==> src/rtl/serial_tx_fifo.sv <==
// Buffered UART transmitter: byte FIFO feeding an 8N1/8N2 shifter, one clk115 cycle per bit.
// Define SERIAL_TX_FIFO_PARITY_EN to insert an even-parity bit between the data and stop bits.
module serial_tx_fifo #(
   parameter int DEPTH_LOG2 = 4,
   parameter int STOP_BITS  = 1
) (
   input  logic                  clk115,
   input  logic                  reset,
   input  logic [7:0]            wr_data,
   input  logic                  wr_en,
   output logic                  full,
   output logic [DEPTH_LOG2:0]   count,
   output logic                  overflow,
   output logic                  busy,
   output logic                  tx,
   output logic                  end_of_send
);

   localparam int DEPTH = 1 << DEPTH_LOG2;

`ifdef SERIAL_TX_FIFO_PARITY_EN
   typedef enum logic [2:0] {IDLE, START, DATA, PARITY, STOP} state_t;
   logic parity_bit;
`else
   typedef enum logic [2:0] {IDLE, START, DATA, STOP} state_t;
`endif

   state_t state;

   logic [7:0]            mem [DEPTH];
   logic [DEPTH_LOG2-1:0] wr_ptr;
   logic [DEPTH_LOG2-1:0] rd_ptr;
   logic [DEPTH_LOG2:0]   count_next;
   logic [7:0]            shift_reg;
   logic [2:0]            bit_cnt;
   logic                  stop_cnt;
   logic                  push;
   logic                  pop;
   logic                  last_stop;

   // A byte leaves the FIFO exactly when a START begins: from IDLE or straight out of the last stop bit.
   assign last_stop = (state == STOP) && (stop_cnt == 1'(STOP_BITS - 1));
   assign pop       = ((state == IDLE) || last_stop) && (count != '0);
   assign push      = wr_en && !full;
   assign busy      = (state != IDLE) || (count != '0);

   always_comb begin
      count_next = count;
      if (push && !pop)
         count_next = count + 1'b1;
      else if (!push && pop)
         count_next = count - 1'b1;
   end

   always_ff @(posedge clk115) begin
      if (push)
         mem[wr_ptr] <= wr_data;
   end

   always_ff @(posedge clk115) begin
      if (reset) begin
         wr_ptr   <= '0;
         rd_ptr   <= '0;
         count    <= '0;
         full     <= 1'b0;
         overflow <= 1'b0;
      end else begin
         if (push)
            wr_ptr <= wr_ptr + 1'b1;
         if (pop)
            rd_ptr <= rd_ptr + 1'b1;
         count <= count_next;
         full  <= (count_next == (DEPTH_LOG2 + 1)'(DEPTH));
         // A write against a full FIFO is lost even if a pop frees a slot on the same edge.
         if (wr_en && full)
            overflow <= 1'b1;
      end
   end

   always_ff @(posedge clk115) begin
      if (reset) begin
         state       <= IDLE;
         tx          <= 1'b1;
         end_of_send <= 1'b0;
         shift_reg   <= '0;
         bit_cnt     <= '0;
         stop_cnt    <= 1'b0;
`ifdef SERIAL_TX_FIFO_PARITY_EN
         parity_bit  <= 1'b0;
`endif
      end else begin
         end_of_send <= 1'b0;
         case (state)
            IDLE: begin
               tx <= 1'b1;
            end
            START: begin
               state     <= DATA;
               tx        <= shift_reg[0];
               shift_reg <= {1'b0, shift_reg[7:1]};
               bit_cnt   <= '0;
            end
            DATA: begin
               if (bit_cnt == 3'd7) begin
`ifdef SERIAL_TX_FIFO_PARITY_EN
                  state <= PARITY;
                  tx    <= parity_bit;
`else
                  state       <= STOP;
                  tx          <= 1'b1;
                  stop_cnt    <= 1'b0;
                  end_of_send <= (STOP_BITS == 1);
`endif
               end else begin
                  tx        <= shift_reg[0];
                  shift_reg <= {1'b0, shift_reg[7:1]};
                  bit_cnt   <= bit_cnt + 3'd1;
               end
            end
`ifdef SERIAL_TX_FIFO_PARITY_EN
            PARITY: begin
               state       <= STOP;
               tx          <= 1'b1;
               stop_cnt    <= 1'b0;
               end_of_send <= (STOP_BITS == 1);
            end
`endif
            STOP: begin
               tx <= 1'b1;
               if (last_stop) begin
                  state <= IDLE;
               end else begin
                  stop_cnt    <= 1'b1;
                  end_of_send <= 1'b1;
               end
            end
            default: begin
               state <= IDLE;
               tx    <= 1'b1;
            end
         endcase
         // Loading the next byte overrides the IDLE/STOP defaults so frames run back to back.
         if (pop) begin
            state     <= START;
            tx        <= 1'b0;
            shift_reg <= mem[rd_ptr];
`ifdef SERIAL_TX_FIFO_PARITY_EN
            parity_bit <= ^mem[rd_ptr];
`endif
         end
      end
   end

endmodule

==> config.mk <==
export PLATFORM = ihp-sg13g2
export DESIGN_NAME = serial_tx_fifo
export DESIGN_NICKNAME = d
export VERILOG_FILES = /design/src/rtl/serial_tx_fifo.sv
export SDC_FILE = /design/constraint.sdc
export NUM_CORES = 1
export LEC_CHECK = 0
export BUFFER_PORTS_ARGS = -buffer_cell sg13g2_buf_2
export CORE_MARGIN = 20
export CORE_UTILIZATION = 50
export CTS_CLUSTER_SIZE = 4
export DETAILED_ROUTE_END_ITERATION = 12
export PLACE_DENSITY = 0.73
export SYNTH_ARGS = -nofsm -noshare
export SYNTH_HDL_FRONTEND = slang
export SYNTH_SLANG_ARGS = --single-unit
==> constraint.sdc <==
create_clock -name clk115 -period 1.4 [get_ports clk115]
set_input_delay 0.21 -clock clk115 [delete_from_list [all_inputs] [get_ports clk115]]
set_output_delay 0.21 -clock clk115 [all_outputs]
set_load 0.02 [all_outputs]
# After elaboration in Yosys (flattened, before gate mapping)
# Memory sizes are Yosys's and may differ from the RTL's. A register that Yosys moved wholly into a read port is not among the register bits.
# Cells that the tools add are included.
[word_totals]
mem_count = 1
word_cells = 80
ram_bits = 128
latchBits = 0
register_bits = 32
output_inout_bits = 10
mem_bits_ro = 0
in_bits = 11
[memory_table]
columns = ["name", "words", "word_bits", "read_ports", "rd_clocked_by_memory_dff", "write_ports", "line", "text"]
rows = [
  ["mem", 16, 8, 1, 1, 1, "30", "logic [7:0] mem [DEPTH];"],
]
[op_classes]
shifts = 0
bitwise = 2
n_mux = 24
n_addsub = 5
n_eq_ne = 13
div_mod_pow = 0
order_cmp = 0
reduce_logical = 23
multipliers = 0
[op_table]
columns = ["op", "n"]
rows = [
  ["$mux W8", 2],
  ["$pmux W8 S2", 1],
  ["$pmux W3 S4", 1],
  ["$mux W5", 2],
  ["$ne A2 B2 Y1 const B", 5],
  ["$mux W1", 9],
  ["$mux W3", 3],
  ["$ne A3 B3 Y1 const B", 3],
  ["$reduce_and A3 Y1", 3],
  ["$add A4 B1 Y4 const B", 2],
  ["$mux W4", 2],
  ["$eq A3 B2 Y1 const B", 2],
  ["$logic_and A1 B1 Y1", 6],
  ["$pmux W1 S2", 3],
  ["$pmux W3 S2", 1],
  ["$reduce_bool A3 Y1", 2],
  ["$add A5 B1 Y5 const B", 1],
  ["$eq A5 B5 Y1 const B", 1],
  ["$reduce_bool A5 Y1", 1],
  ["$sub A5 B1 Y5 const B", 1],
  ["$reduce_and A2 Y1", 2],
  ["$reduce_bool A2 Y1", 2],
  ["$add A3 B1 Y3 const B", 1],
  ["$eq A3 B1 Y1 const B", 1],
  ["other kinds (6)", 10],
]

# Longest topological paths before layout
[depth]
word_depth = 8
mapped_depth = 7

# Worst setup path after synthesis
# OpenSTA, ideal clock, no wires.
[synth_timing]
path_kind = "register to register"
from = "reg count[0]"
to = "reg count[4]"
arrival_time_ns = 0.964
slack_ns = 0.309
synth_period_minus_slack_ns = 1.091
stages_incl_launch_ff = 7
path_buffers = 1
setup_time_ns = 0.127
t_required_ns = 1.273
cell_sequence = "dfrbpq_1 buf_4 and3_1 nand4_1 xnor2_1 and2_1 nor3_2"
[synth_between]
elab_chain_cells = 5
word_cells_on_any_way = 9
[synth_lines]
columns = ["item", "line", "text"]
rows = [
  ["from (decl)", "12", "output logic [DEPTH_LOG2:0] count,"],
  ["from (signal assigned)", "72", "count <= count_next;"],
  ["parallel branches: the longest is 4 deep, another holds $sub A5 B1 Y5", "n/a", ""],
  ["$mux W5 *", "49", "if (push && !pop)"],
]
# Every way passes the cells marked *.
# A chain may end at the register's enable or synchronous reset.

# Final worst setup path
[layout_timing]
from = "reg count[0]"
to = "out busy"
[layout_between]
elab_chain_cells = 2
[layout_lines]
columns = ["item", "line", "text"]
rows = [
  ["$reduce_bool A5 Y1", "45", "assign busy = (state != IDLE) || (count != '0);"],
  ["$logic_or A1 B1 Y1", "45", ""],
  ["to (decl)", "14", "output logic busy,"],
]
# Every way passes these cells.

==> flow_summary.json <==
{
  "grt_pass1_wl_um": 35600,
  "power_density_nw_per_um2": 834,
  "wl_um": 23200,
  "synth_xor_area_frac": 0.0114,
  "final_cell_mix": "163 x tiehi, 161 x dfrbpq_1, 138 x mux2_1",
  "synthCells": 558,
  "gp_congestion": 0.472,
  "whs_endpoint": "overflow$_SDFFE_PP0P_",
  "grt_max_degree": 17,
  "tap_cells": 0,
  "rows": 43,
  "utilization": 0.627,
  "start_util": 0.517,
  "htree_levels": 5,
  "die_area_um2": 43100,
  "min-delay-start": "wr_en",
  "synth_area_leaders": "dfrbpq_1 57%, mux2_1 18%, mux4_1 11%, buf_2 1.5%, nand2_1 1.4%",
  "cts_root_buf": "buf_8",
  "antenna_cells": 0,
  "final_common_cell": "tiehi",
  "ys_types": 33,
  "tightest_slew_ps": 292,
  "via_per_inst": 5.86,
  "dr.pass1.iters": 4,
  "status": "finished with violations",
  "p_leak_nw": 754,
  "syn2layout_area_growth_pct": 21.4,
  "peakVddDrop_mv": 8.27,
  "period_needed_ps": 1310,
  "layout-drive-gt1-share": 0.129,
  "cts_tree": "done",
  "yosysWarnings": 1,
  "nNetsFinal": 821,
  "maxSlewViolCount": 0,
  "antenna_found_initial": 0,
  "die_y_um": 208,
  "clock_sinks": 163,
  "crit_type": "reg2out",
  "synth_comb_area_leader": "multiplexers",
  "synth-compound-area-share": 0.0219,
  "setup-violations-final": 0,
  "worstPathMaxFanout": 6,
  "syn_avg_cell_area_um2": 25.2,
  "holdPathStages": 3,
  "hold_viol_final": 0,
  "cts_inserted_buffers": 49,
  "timing.rr.start": "state[1]$_SDFFE_PP0P_",
  "synth_area_um2": 14100,
  "dp.cells": 755,
  "fp.coreArea_um2": 27200,
  "setup.worst_path.start_class": "flop",
  "dieWidth_um": 208,
  "clock_skew_ps": 4.56,
  "synth_mux_area_frac": 0.284,
  "tns_ps": 0,
  "ys_seq_elements": 163,
  "max_slew_margin": 0.883,
  "dp_hpwl_um": 16900,
  "design_area_um2": 17100,
  "drv_fanout": 1,
  "r2r_cells": 6,
  "first_iter_violations": 241,
  "end_kind": "primary output",
  "ff2ff_setup_slack_ps": 130,
  "cp.arrival_ps": 1100,
  "largest_reg_flops": 128,
  "synth_largest_area_cell": "dfrbpq_1",
  "grt_overflow": 0,
  "yosys.area.top_type_share": 0.568,
  "yosys.area_share.simple": 0.0704,
  "finalCritPeriodShare": 0.933,
  "crit_required_ps": 1190,
  "wl_per_cell_um": 28.6,
  "first_global_vias": 5173,
  "grt_setup_unrepaired": "no",
  "rr_endpoint": "shift_reg[3]$_SDFFE_PP0P_",
  "fin_cells": 811,
  "io_pins": 21,
  "drc": 0,
  "grt_usage": 0.0742,
  "ys_seq_area_frac": 0.568,
  "drv_cap": 0,
  "p_total_mw": 14.2,
  "portBuffers": 20,
  "vias": 4753,
  "placed_cell_area_um2": 15500,
  "clock_path_buffers": 3,
  "hp-class": "in2reg",
  "violations": "fanout limit",
  "ant_nets": 0,
  "clock.fmax_mhz": 766,
  "clk_pin_slew_worst_paths_ps": 30,
  "clkLatencyLatePin_ps": 370
}
-- critical path, cell delays in order, from the launching register on --
cell	delay (ps)
dfrbpq_2	210
nor4_2	180
nand2_2	110
nor2_2	70
nand2b_1	60
buf_2	100
-- worst max-delay path by stage --
stage                     slack (ps)                   endpoint                  start  cells past startpoint
final                             90                       busy    count[0]$_SDFF_PP0_                      5
after global routing               4                       busy    count[2]$_SDFF_PP0_                      5
after CTS                          9                       busy    count[0]$_SDFF_PP0_                      5
after detailed placement          80  shift_reg[3]$_SDFFE_PP0P_  state[0]$_SDFFE_PP0P_                      7
after global placement           110        mem[6][1]$_DFFE_PP_                  wr_en                      6
after floorplan                  310        count[4]$_SDFF_PP0_    count[0]$_SDFF_PP0_                      6
-- what timing repair did --
action | 4_1_cts | 5_1_grt
setup buffers | 1 | 2
cloned | 0 | 0
hold buffers | 1 | 0
gates resized for setup | 1 | 4
pin swaps | 1 | 2
endpoints found under the hold margin | 1 | 0
endpoints found under the setup margin | 1 | 8
-- area by class of cell --
class                           count  area [um2]
Fill cell                        1253       10200
Multi-Input combinational cell    330        5460
Clock buffer                       49        1500
Inverter                            6        32.7
Clock inverter                      3        16.3
Timing Repair Buffer               97         891
Tie cell                          163        1180
Sequential cell                   163        7990
-- per-layer routing --
metal / vias up / GRT usage / routed length (um)
Metal5: - / 0 / 0
Metal4: 0 / 0.000416 / 466
Metal3: 58 / 0.118 / 10100
Metal1: 2514 / - / -
Metal2: 2181 / 0.186 / 12700
-- synth_stat cells --
cell,instances
o21ai_1,7
xnor2_1,6
a221oi_1,2
buf_2,23
nand2_2,2
mux2_1,138
nor4_2,3
and3_1,4
nor4_1,3
nor2b_1,6
or2_1,1
a21oi_1,20
and2_1,7
and4_1,1
nand4_1,4
a22oi_1,2
a21o_1,1
nand3_1,8
nand2b_1,6
xor2_1,5
inv_1,6
mux4_1,39
nand3b_1,2
nor2b_2,1
dfrbpq_1,163
nor3_1,6
buf_1,21
buf_8,3
buf_4,11
nor3_2,1
tiehi,1
nor2_1,27
nand2_1,28
-- stage by stage --
step,hold slack (ps),setup slack (ps)
after global placement,271,107
after floorplan,268,309
after global routing,17.8,3.76
after CTS,10.0,8.54
after detailed placement,278,84.9
final,37.2,93.9
-- report_power, final --
part           total, mW  internal, mW  switching (mW)
registers           7.25          7.01           0.235
clock network       4.92          3.39            1.53
logic               2.08          1.08           0.991
-- kinds of logic (layout without fill, tap and decap cells) --
family                 Yosys count  count (layout)
AO/OA/AOI/OAI                   32              32
buffers and inverters           64             155
other                            1             163
AND/OR/NAND/NOR                110             110
XOR/XNOR                        11              11
multiplexers                   177             177
flip-flops                     163             163
Power figures use the tool's default switching activity.
